### config.mk
export PLATFORM = asap7
export DESIGN_NAME = wb_stage_pipe
export DESIGN_NICKNAME = d
export VERILOG_FILES = /design/src/rtl/wb_stage_pipe.sv
export SDC_FILE = /design/constraint.sdc
export NUM_CORES = 1
export LEC_CHECK = 0
export BUFFER_PORTS_ARGS = -buffer_cell BUFx2_ASAP7_75t_R
export CAP_MARGIN = 0
export CORE_MARGIN = 1
export CORE_UTILIZATION = 45
export CORNER = WC
export DETAILED_ROUTE_END_ITERATION = 7
export GPL_ROUTABILITY_DRIVEN = 0
export PLACE_DENSITY = 0.71
export SETUP_SLACK_MARGIN = 2.0
export SLEW_MARGIN = 40
export SYNTH_ARGS = -nofsm -noshare
export SYNTH_HDL_FRONTEND = slang
export SYNTH_SLANG_ARGS = --single-unit
### constraint.sdc
# times in ps, capacitances in fF
create_clock -name clk -period 2560 [get_ports clk]
set_input_delay 384 -clock clk [delete_from_list [all_inputs] [get_ports clk]]
set_output_delay 384 -clock clk [all_outputs]
set_load 10 [all_outputs]
### src/rtl/wb_stage_pipe.sv
// Purpose : M/W pipeline register merged with the write-back selector. It also extracts
//           sub-word loads, suppresses writes to $0, and counts retired instructions.
// Latency : M inputs captured at edge n drive waddr/wback/regwrite combinationally in cycle n+1.
// Backpr. : en=0 stalls and holds W. flush loads a bubble and overrides a stall.
//           An instruction retires on any edge where valid_W=1 and en=1.
// Ports   : clk/reset (async, active-high); en, flush; valid_M/instr_M/alu_M/dr_M/pc8_M from MEM;
//           waddr/wback/regwrite to the GRF; valid_W/instr_W as a hazard tap; retire_cnt.
// DATA_W must be 32 or 64. Loads always extract from the low 32 bits of the memory word.
module wb_stage_pipe #(
  parameter int DATA_W   = 32,
  parameter int RADDR_W  = 5,
  parameter int LINK_REG = 31,
  parameter int CNT_W    = 32
) (
  input  logic               clk,
  input  logic               reset,
  input  logic               en,
  input  logic               flush,
  input  logic               valid_M,
  input  logic [31:0]        instr_M,
  input  logic [DATA_W-1:0]  alu_M,
  input  logic [31:0]        dr_M,
  input  logic [DATA_W-1:0]  pc8_M,
  output logic [RADDR_W-1:0] waddr,
  output logic [DATA_W-1:0]  wback,
  output logic               regwrite,
  output logic               valid_W,
  output logic [31:0]        instr_W,
  output logic [CNT_W-1:0]   retire_cnt
);

  localparam logic [5:0] OP_SPECIAL = 6'h00;
  localparam logic [5:0] OP_REGIMM  = 6'h01;
  localparam logic [5:0] OP_JAL     = 6'h03;
  localparam logic [5:0] OP_LB      = 6'h20;
  localparam logic [5:0] OP_LH      = 6'h21;
  localparam logic [5:0] OP_LW      = 6'h23;
  localparam logic [5:0] OP_LBU     = 6'h24;
  localparam logic [5:0] OP_LHU     = 6'h25;
  localparam logic [5:0] FN_JALR    = 6'h09;
  localparam logic [5:0] FN_MFHI    = 6'h10;
  localparam logic [5:0] FN_MFLO    = 6'h12;
  localparam logic [4:0] RT_BLTZAL  = 5'h10;
  localparam logic [4:0] RT_BGEZAL  = 5'h11;

  // W register
  logic              valid_q, valid_d;
  logic [31:0]       instr_q, instr_d;
  logic [DATA_W-1:0] alu_q,   alu_d;
  logic [31:0]       dr_q,    dr_d;
  logic [DATA_W-1:0] pc8_q,   pc8_d;
  logic [1:0]        off_q,   off_d;
  logic [CNT_W-1:0]  cnt_q,   cnt_d;

  always_comb begin
    valid_d = valid_q;
    instr_d = instr_q;
    alu_d   = alu_q;
    dr_d    = dr_q;
    pc8_d   = pc8_q;
    off_d   = off_q;
    cnt_d   = cnt_q;
    // The W instruction leaves on any advancing edge, including one that also flushes.
    if (valid_q && en) begin
      cnt_d = cnt_q + CNT_W'(1);
    end
    if (flush) begin
      valid_d = 1'b0;
      instr_d = '0;
      alu_d   = '0;
      dr_d    = '0;
      pc8_d   = '0;
      off_d   = '0;
    end else if (en) begin
      valid_d = valid_M;
      instr_d = instr_M;
      alu_d   = alu_M;
      dr_d    = dr_M;
      pc8_d   = pc8_M;
      off_d   = alu_M[1:0];
    end
  end

  always_ff @(posedge clk or posedge reset) begin
    if (reset) begin
      valid_q <= 1'b0;
      instr_q <= '0;
      alu_q   <= '0;
      dr_q    <= '0;
      pc8_q   <= '0;
      off_q   <= '0;
      cnt_q   <= '0;
    end else begin
      valid_q <= valid_d;
      instr_q <= instr_d;
      alu_q   <= alu_d;
      dr_q    <= dr_d;
      pc8_q   <= pc8_d;
      off_q   <= off_d;
      cnt_q   <= cnt_d;
    end
  end

  // Instruction class decode from the registered word
  logic [5:0] opcode;
  logic [5:0] funct;
  logic [4:0] rt_f;
  logic       is_cal_r, is_r_h_l, is_jalr, is_cal_i, is_load, is_jal, is_bgezal, is_bltzal;
  logic       writes;

  assign opcode    = instr_q[31:26];
  assign funct     = instr_q[5:0];
  assign rt_f      = instr_q[20:16];

  assign is_cal_r  = (opcode == OP_SPECIAL) &&
                     (funct inside {6'h00, 6'h02, 6'h03, 6'h04, 6'h06, 6'h07,
                                    6'h20, 6'h21, 6'h22, 6'h23, 6'h24, 6'h25,
                                    6'h26, 6'h27, 6'h2a, 6'h2b});
  assign is_r_h_l  = (opcode == OP_SPECIAL) && ((funct == FN_MFHI) || (funct == FN_MFLO));
  assign is_jalr   = (opcode == OP_SPECIAL) && (funct == FN_JALR);
  assign is_cal_i  = (opcode inside {6'h08, 6'h09, 6'h0a, 6'h0b, 6'h0c, 6'h0d, 6'h0e, 6'h0f});
  assign is_load   = (opcode inside {OP_LB, OP_LH, OP_LW, OP_LBU, OP_LHU});
  assign is_jal    = (opcode == OP_JAL);
  assign is_bgezal = (opcode == OP_REGIMM) && (rt_f == RT_BGEZAL);
  assign is_bltzal = (opcode == OP_REGIMM) && (rt_f == RT_BLTZAL);

  assign writes    = is_cal_r | is_r_h_l | is_jalr | is_cal_i | is_load |
                     is_jal | is_bgezal | is_bltzal;

  // Sub-word load extraction. Offset bits below the access size are ignored.
  logic [7:0]        byte_sel;
  logic [15:0]       half_sel;
  logic [DATA_W-1:0] load_val;

  always_comb begin
    case (off_q)
      2'd0:    byte_sel = dr_q[7:0];
      2'd1:    byte_sel = dr_q[15:8];
      2'd2:    byte_sel = dr_q[23:16];
      default: byte_sel = dr_q[31:24];
    endcase
    half_sel = off_q[1] ? dr_q[31:16] : dr_q[15:0];
    case (opcode)
      OP_LW:   load_val = DATA_W'($signed(dr_q));
      OP_LH:   load_val = DATA_W'($signed(half_sel));
      OP_LHU:  load_val = DATA_W'(half_sel);
      OP_LB:   load_val = DATA_W'($signed(byte_sel));
      OP_LBU:  load_val = DATA_W'(byte_sel);
      default: load_val = '0;
    endcase
  end

  // Write-back address and data. These are shown even when regwrite is suppressed.
  always_comb begin
    waddr = '0;
    wback = '0;
    if (is_cal_r || is_r_h_l || is_jalr) begin
      waddr = RADDR_W'(instr_q[15:11]);
    end else if (is_cal_i || is_load) begin
      waddr = RADDR_W'(instr_q[20:16]);
    end else if (is_jal || is_bgezal || is_bltzal) begin
      waddr = RADDR_W'(LINK_REG);
    end
    if (is_cal_r || is_cal_i || is_r_h_l) begin
      wback = alu_q;
    end else if (is_jal || is_jalr || is_bgezal || is_bltzal) begin
      wback = pc8_q;
    end else if (is_load) begin
      wback = load_val;
    end
  end

  assign regwrite   = valid_q && writes && (waddr != '0);
  assign valid_W    = valid_q;
  assign instr_W    = instr_q;
  assign retire_cnt = cnt_q;

endmodule

==> results of run 1 <==
## cell usage in the layout (no fill, tap or decap), types with 22 or more instances in the layout
cell type / n
NOR2x1: 26
DFFASRHQNx1: 161
TIEHIx1: 161
OAI21x1: 31
NAND2x1: 155
OA211x2: 162
BUFx2: 238
INVx1: 88
XNOR2x2: 23
OR3x1: 22
## report_power, final
group          switching [mW]  internal, mW  leakage, nW  total (mW)
combinational          0.0303        0.0174         1070      0.0488
sequential            0.00564        0.0490          356      0.0550
clock                  0.0233        0.0285          102      0.0519
total                  0.0592        0.0949         1530       0.156
## worst min-delay path: cells and delay by family (launching register included)
kind / cells / cell delay (ps)
buffers and inverters: 1 / 25
XOR/XNOR: 1 / 16
flip-flops: 1 / 84
## stage by stage
| stage | setup WS [ps] | std cells |
|---|---|---|
| after floorplan | 1404 | 1127 |
| after global placement | 1540 | 1307 |
| after detailed placement | 1589 | 1315 |
| after CTS | 1450 | 1346 |
| after global routing | 1424 | 1356 |
| final | 1449 | 1356 |
## layout make-up
class	instances	share of cell area (%)
inverters	91	2.58
clock inverters	9	0.676
repair buffers	262	13.7
clock buffers	22	2.68
well taps	126	2.30
flip-flops and latches	161	38.2
tie cells	161	4.41
multi-input cells	524	35.4
## metal layers
metal | track usage (%) | wire, um | vias to the layer above
M1 | - | - | 3504
M5 | 3.24 | 131 | 0
M7 | 0 | 0 | -
M2 | 23.4 | 1140 | 5377
M6 | 0 | 0 | 0
M4 | 5.31 | 440 | 128
M3 | 18.5 | 1420 | 707
## registers in the layout, summed over array words and instances, names as in the netlist
| name | cells |
|---|---|
| retire_cnt | 32 |
| alu_q | 32 |
| instr_W | 32 |
| dr_q | 32 |
| pc8_q | 32 |
| valid_W | 1 |
## cell families (layout without fill, tap and decap cells)
group,after synthesis,after routing,share of synthesized area [%]
compound gates,252,252,22.2
xor+xnor,28,28,3.36
buf+inv,281,384,13.2
flops,161,161,45.1
other cells,1,161,0.0323
simple gates,244,244,16.1
## how the worst min path moves through the flow
stage,from,end,slack [ps],depth (start not counted)
3_3_place_gp,retire_cnt[31],retire_cnt[31],101,2
2_1_floorplan,retire_cnt[0],retire_cnt[0],106,2
3_5_place_dp,retire_cnt[31],retire_cnt[31],101,2
5_1_grt,retire_cnt[31],retire_cnt[31],106,2
4_1_cts,retire_cnt[31],retire_cnt[31],102,2
6_report,retire_cnt[31],retire_cnt[31],102,2
==> flow_metrics.tcl, run 1 <==
set metrics [dict create \
    cts_tree "done" \
    overflow 0 \
    cp_num_cells 8 \
    p_per_area_nw_per_um2 975 \
    synth-seq-area-share_pct 45.1 \
    row_count 63 \
    synthCells 967 \
    synth_top_area_cell "DFFASRHQNx1" \
    placed_area_um2 152 \
    postCtsSetupRepairBufs 0 \
    crit_type "flip-flop to output port" \
    leakagePower_nw 1530 \
    path_max_fanout 21 \
    cp-endpoint "wback[11]" \
    critical_path.top_delay_family "simple AND/OR/NAND/NOR gates" \
    post-route-period-util_pct 43.4 \
    clock_path_buffers 2 \
    crit_slowest_cell "DFFASRHQNx1" \
    maxCapViolCount 0 \
    tns_ps 0 \
    yosys-top-cells-count "BUFx2, OA211x2, DFFASRHQNx1, NAND2x1, INVx1" \
    rsz0062_at_grt "no" \
    cts-root-buf "BUFx4" \
    start_kind "flip-flop" \
    fp.dieW_um 19.3 \
    synth_top_area_share_pct 45.1 \
    wl_um 3140 \
    portBuffers 235 \
    syn_to_final_growth_pct 17.8 \
    cts_sinks 161 \
    ios 236 \
    synthTopCellsByArea "DFFASRHQNx1, OA211x2, BUFx2, NAND2x1, INVx1" \
    peakVddDrop_uv 358 \
    min_path_type "flip-flop to flip-flop" \
    vias 9716 \
    yosys_most_used_dff "DFFASRHQNx1" \
    hold_viol_final 0 \
    multiInputGateArea_um2 56.5 \
    r2r_end "retire_cnt[31]" \
    n_antenna_cell 0 \
    slew_headroom_pct 43.1 \
    viasPerCell 7.17 \
    r2r_start "retire_cnt[3]" \
    post_drt_wl_per_cell_um 2.31 \
    worstMarginPinSlew_ps 182 \
    cts.htree.levels 4 \
    nets 1351 \
    crit_start "instr_W[28]" \
    initial_core_util_pct 46.1 \
    ant_nets 0 \
    worstPathCellList "AND3x1 -> AND2x2 -> AND3x1 -> AOI21x1 -> BUFx2 -> OA211x2 -> OAI21x1 -> BUFx2" \
    die-height_um 19.3 \
    hold_slack_ps 102 \
    first_pass_iters 4 \
    clock-skew-final_ps 8.46 \
    setup_viol 0 \
    worstRegToRegCells 6 \
    ys_warn_count 1 \
    required_ps 2176 \
    cp.arrival_ps 727 \
    power_mw 0.156 \
    cp_num_buf_inv 2 \
    synth.most_common_cell "BUFx2" \
    cts_resized 0 \
    core_um2 294 \
    grt_max_degree 77 \
    ctsHoldBuffers 0 \
    drt_iter0_drc 350 \
    cp_slowest_stage_delay_ps 126 \
    slew_viol_final 0 \
    final_area_um2 160 \
    clkSlewWorstSetupHoldPaths_ps 24 \
    drive_above_1_share_pct 43.0 \
    hpwlAfterDp_um 2330 \
    async_reset_ff_share_pct 100 \
    grt_pass1_vias 8832 \
    yosysUniqueCellTypes 34 \
    syn_area_um2 135 \
    syn_avg_cell_area_um2 0.140 \
    final_core_util_pct 54.3 \
    fillCellCount 1594 \
    grt_use_total_pct 10.1 \
    clock_latency_ps 127 \
    die_area_um2 374 \
    status "complete, no violations" \
    critPathCaptureType "output port" \
    drcViolationCount 0 \
    cts_made_buffers 17 \
    fmax_ghz 0.900 \
    r2r_slack_ps 1904 \
    fin_crit_ps 1111 \
    grt_pass1_wl_um 4710 \
    regArea_um2 61.0 \
    ys_seq_elements 161 \
]
Power figures use the tool's default switching activity.
==> run 2: changes to the inputs <==
--- a/config.mk
+++ b/config.mk
@@ -12,7 +12,7 @@
 export CORNER = WC
 export DETAILED_ROUTE_END_ITERATION = 7
 export GPL_ROUTABILITY_DRIVEN = 0
-export PLACE_DENSITY = 0.71
+export PLACE_DENSITY = 0.74
 export SETUP_SLACK_MARGIN = 2.0
 export SLEW_MARGIN = 40
 export SYNTH_ARGS = -nofsm -noshare
==> constraint.sdc (replaced) <==
# times in ps, capacitances in fF
create_clock -name clk -period 940 [get_ports clk]
set_input_delay 141 -clock clk [delete_from_list [all_inputs] [get_ports clk]]
set_output_delay 141 -clock clk [all_outputs]
set_load 10 [all_outputs]
==> run 2 against run 1 <==
Worst setup slack worse by 1300 ps. Clock power rose to 2.7 times the previous value. Count of clock-buffer cells in the layout is 1 lower. Critical endpoint is now wback[17]. Largest power group unchanged.
==> flow_metrics.tcl, run 2 (synthesis gave the netlist of run 1 again) <==
set metrics [dict create \
    status "complete, no violations" \
    path_max_fanout 32 \
    fin_crit_ps 827 \
    maxCapViolCount 0 \
    clock_latency_ps 126 \
    cts_resized 0 \
    die_area_um2 374 \
    grt_pass1_vias 8758 \
    r2r_end "retire_cnt[31]" \
    n_antenna_cell 0 \
    drt_iter0_drc 296 \
    ios 236 \
    cts-root-buf "BUFx4" \
    drive_above_1_share_pct 42.8 \
    hold_slack_ps 25.7 \
    cpMostUsedCell "OA211x2" \
    cp_num_buf_inv 2 \
    peakVddDrop_uv 1340 \
    wl_m2_um 1150 \
    multiInputGateArea_um2 56.5 \
    leakagePower_nw 1510 \
    crit_slowest_cell "DFFASRHQNx1" \
    critPathCaptureType "output port" \
    cts.htree.levels 4 \
    final_area_um2 159 \
    clkSlewWorstSetupHoldPaths_ps 28 \
    fmax_ghz 1.21 \
    layoutNonFillerInstCount 1352 \
    ant_nets 0 \
    fin_ws_ps 113 \
    portBuffers 235 \
    overflow 0 \
    cts_made_buffers 17 \
    die-height_um 19.3 \
    layout_commonest_cell "BUFx2" \
    cts_sinks 161 \
    post-route-period-util_pct 88.0 \
    clock_path_buffers 2 \
    min_path_type "input port to async pin" \
    cts_tree "done" \
    worstMarginPinSlew_ps 178 \
    grt_use_total_pct 10.3 \
    initial_core_util_pct 46.1 \
    clock-skew-final_ps 9.14 \
    vias 9698 \
    final_core_util_pct 54.1 \
    slew_headroom_pct 44.3 \
    grt_pass1_wl_um 4770 \
    fp.dieW_um 19.3 \
    nets 1346 \
    syn_to_final_growth_pct 17.5 \
    final_cell_mix "BUFx2, OA211x2, DFFASRHQNx1, TIEHIx1, NAND2x1" \
    r2r_slack_ps 280 \
    viasPerCell 7.17 \
    crit_type "flip-flop to output port" \
    fillCellCount 1594 \
    hold_viol_final 0 \
    setup_viol 0 \
    grt_max_degree 80 \
    m3_wirelength_um 1450 \
    m4_length_um 453 \
    postCtsSetupRepairBufs 0 \
    tns_ps 0 \
    p_per_area_nw_per_um2 2630 \
    r2r_start "retire_cnt[3]" \
    worstRegToRegCells 6 \
    dp_cells 1312 \
    critical_path.top_delay_family "compound AO/OA/AOI/OAI gates" \
    rsz0062_at_grt "no" \
    post_drt_wl_per_cell_um 2.36 \
    cp.arrival_ps 686 \
    placed_area_um2 151 \
    core_um2 294 \
    drcViolationCount 0 \
    cp_slowest_stage_delay_ps 128 \
    hpwlAfterDp_um 2350 \
    row_count 63 \
    place_ws_ps 229 \
    worstPathCellList "AND3x1 -> AND2x2 -> OA211x2 -> AOI21x1 -> BUFx3 -> OA211x2 -> OAI21x1 -> BUFx2" \
    start_kind "flip-flop" \
    ctsHoldBuffers 0 \
    power_mw 0.419 \
    wl_um 3190 \
    slew_viol_final 0 \
    regArea_um2 61.0 \
    required_ps 799 \
    first_pass_iters 4 \
]
run 2: changes by cell type in the layout (fill, tap and decap cells not counted), sizes merged:
cell	before	now
CKINVDC	1	3
BUF	284	278
run 2: final cells by class:
| class | count | share of cell area (%) |
|---|---|---|
| clock buffer | 21 | 2.45 |
| clock inverter | 11 | 1.13 |
| inverter | 91 | 2.58 |
| multi-input combinational | 524 | 35.5 |
| sequential | 161 | 38.4 |
| tap | 126 | 2.31 |
| tie | 161 | 4.43 |
| timing repair buffer | 257 | 13.3 |
run 2: worst reg2reg max path, stage delays in order, from the launching register on:
cell and delay (ps):
DFFASRHQNx1 115, OR3x1 67, OR5x2 99, OR5x2 107
OR5x1 123, OR5x1 93, XNOR2x1 21
run 2: power by group:
part | switching [mW] | internal (mW) | total (mW) | leakage (nW)
sequential | 0.0151 | 0.133 | 0.149 | 356
clock | 0.0665 | 0.0726 | 0.139 | 98.9
combinational | 0.0831 | 0.0466 | 0.131 | 1050
run 2: how the worst max path moves through the flow:
stage                     start             end  slack [ps]  cells past startpoint
finish              instr_W[30]       wback[17]         113                      8
global route        instr_W[28]       wback[17]          83                      8
CTS                 instr_W[28]       wback[17]         113                      8
detailed placement           en  retire_cnt[31]         229                      7
global placement    instr_W[28]       wback[18]         219                      8
floorplan                 reset        alu_q[0]          27                      1
run 2: routing by layer:
layer	vias to the layer above	global-route usage, %	share of wire, %
M1	3495	-	-
M2	5385	23.9	36
M3	699	18.9	45
M4	119	5.12	14
M5	0	2.98	4.4
M6	0	0	0
M7	-	0	0
==> run 3: changes to the inputs <==
--- a/config.mk
+++ b/config.mk
@@ -14,6 +14,7 @@
 export GPL_ROUTABILITY_DRIVEN = 0
 export PLACE_DENSITY = 0.74
 export SETUP_SLACK_MARGIN = 2.0
+export SKIP_LAST_GASP = 1
 export SLEW_MARGIN = 40
 export SYNTH_ARGS = -nofsm -noshare
 export SYNTH_HDL_FRONTEND = slang
==> constraint.sdc (replaced) <==
# times in ps, capacitances in fF
create_clock -name clk -period 940 [get_ports clk]
set_input_delay 141 -clock clk [delete_from_list [all_inputs] [get_ports clk]]
set_output_delay 141 -clock clk [all_outputs]
set_load 1 [all_outputs]
==> run 3 against run 2 <==
Global-route usage is 0.10 points lower. Design area rose by 0.51%. Register-to-register slack improved by 4 ps. Clock power barely moved. Critical endpoint is now wback[1]. Largest cell class unchanged.
==> flow_metrics.tcl, run 3 (synthesis gave the netlist of run 1 again) <==
set metrics [dict create \
    drcViolationCount 0 \
    cts_sinks 161 \
    placed_area_um2 153 \
    slew_headroom_pct 44.4 \
    rsz0062_at_grt "no" \
    fin_crit_ps 807 \
    cp_slowest_stage_delay_ps 128 \
    crit_slowest_cell "DFFASRHQNx1" \
    clock_path_buffers 2 \
    wl_um 3170 \
    die_area_um2 374 \
    required_ps 799 \
    peakVddDrop_uv 1060 \
    cp_num_buf_inv 2 \
    grt_pass1_wl_um 4760 \
    worstPathCellList "AND3x1 -> AND2x2 -> OA211x2 -> AOI21x1 -> BUFx3 -> NOR2x1 -> OR3x1 -> BUFx2" \
    cts_tree "done" \
    portBuffers 235 \
    multiInputGateArea_um2 56.5 \
    m3_wirelength_um 1460 \
    ant_nets 0 \
    n_antenna_cell 0 \
    power_mw 0.378 \
    place_ws_ps 218 \
    syn_to_final_growth_pct 18.1 \
    p_per_area_nw_per_um2 2370 \
    fp.dieW_um 19.3 \
    leakagePower_nw 1530 \
    path_max_fanout 32 \
    grt_use_total_pct 10.2 \
    first_pass_iters 4 \
    fmax_ghz 1.24 \
    post-route-period-util_pct 85.8 \
    layout_commonest_cell "BUFx2" \
    ios 236 \
    m4_length_um 453 \
    cts_resized 0 \
    cts-root-buf "BUFx4" \
    regArea_um2 61.0 \
    critical_path.top_delay_family "simple AND/OR/NAND/NOR gates" \
    tns_ps 0 \
    status "complete, no violations" \
    fin_ws_ps 133 \
    cts_made_buffers 17 \
    final_cell_mix "BUFx2, OA211x2, DFFASRHQNx1, TIEHIx1, NAND2x1" \
    fillCellCount 1533 \
    drive_above_1_share_pct 43.2 \
    slew_viol_final 0 \
    hold_viol_final 0 \
    start_kind "flip-flop" \
    clock-skew-final_ps 8.59 \
    final_area_um2 160 \
    ctsHoldBuffers 0 \
    cts.htree.levels 4 \
    hpwlAfterDp_um 2380 \
    overflow 0 \
    cp.arrival_ps 666 \
    initial_core_util_pct 46.1 \
    setup_viol 0 \
    crit_type "flip-flop to output port" \
    row_count 63 \
    wl_m2_um 1130 \
    die-height_um 19.3 \
    postCtsSetupRepairBufs 0 \
    grt_max_degree 83 \
    drt_iter0_drc 297 \
    maxCapViolCount 0 \
    viasPerCell 7.14 \
    min_path_type "input port to async pin" \
    core_um2 294 \
    critPathCaptureType "output port" \
    clock_latency_ps 126 \
    grt_pass1_vias 8851 \
    clkSlewWorstSetupHoldPaths_ps 26 \
    nets 1354 \
    vias 9716 \
    post_drt_wl_per_cell_um 2.33 \
    worstMarginPinSlew_ps 178 \
]
-- run 3: changes by cell type in the layout (fill, tap and decap cells not counted), moves of 2 or more --
cell / before / now
CKINVDCx5p33: 2 / 0
INVx3: 0 / 3
BUFx6f: 3 / 7
BUFx2: 238 / 241
-- run 3: per-stage QoR --
stage | cells | hold WS [ps] | util (%)
global placement | 1309 | 101 | 51.2
CTS | 1354 | 22.0 | 53.8
global route | 1360 | 19.7 | 54.4
detailed placement | 1322 | 103 | 52.0
finish | 1360 | 25.7 | 54.4
floorplan | 1127 | 103 | -
-- run 3: layer usage --
layer	global-route usage, %	share of wire [%]	up-vias
M1	-	-	3512
M2	23.5	36	5350
M3	19.1	46	720
M4	5.02	14	130
M5	2.62	3.9	2
M6	0	0	2
M7	0	0	-
-- run 3: where the power goes --
part | switching (mW) | total, mW | internal (mW)
logic | 0.0429 | 0.0909 | 0.0469
clock network | 0.0665 | 0.139 | 0.0721
registers | 0.0152 | 0.149 | 0.133
-- run 3: worst paths after layout --
check | cells after the start | end | start | slack, ps
setup reg to reg | 6 | retire_cnt[31] | retire_cnt[3] | 283
min in group clk | 2 | instr_W[27] | instr_M[27] | 60
hold reg to reg | 2 | retire_cnt[31] | retire_cnt[31] | 103
hold / removal | 2 | retire_cnt[29] | reset | 26
setup / recovery | 8 | wback[1] | instr_W[30] | 133
max in group asynchronous | 4 | valid_W | reset | 721
-- run 3: worst register-to-register path, stage delays in order, from the launching register on --
cell and delay, ps:
DFFASRHQNx1 114, OR3x1 68, OR5x2 99, OR5x2 106, OR5x1 123, OR5x1 92, XNOR2x1 21
-- run 3: cell type report --
type                    count  area share [%]
multi-input cells         524            35.3
flip-flops and latches    161            38.2
well taps                 126            2.30
clock buffers              20            2.39
tie cells                 161            4.40
inverters                  91            2.57
clock inverters            12            1.03
repair buffers            265            13.9
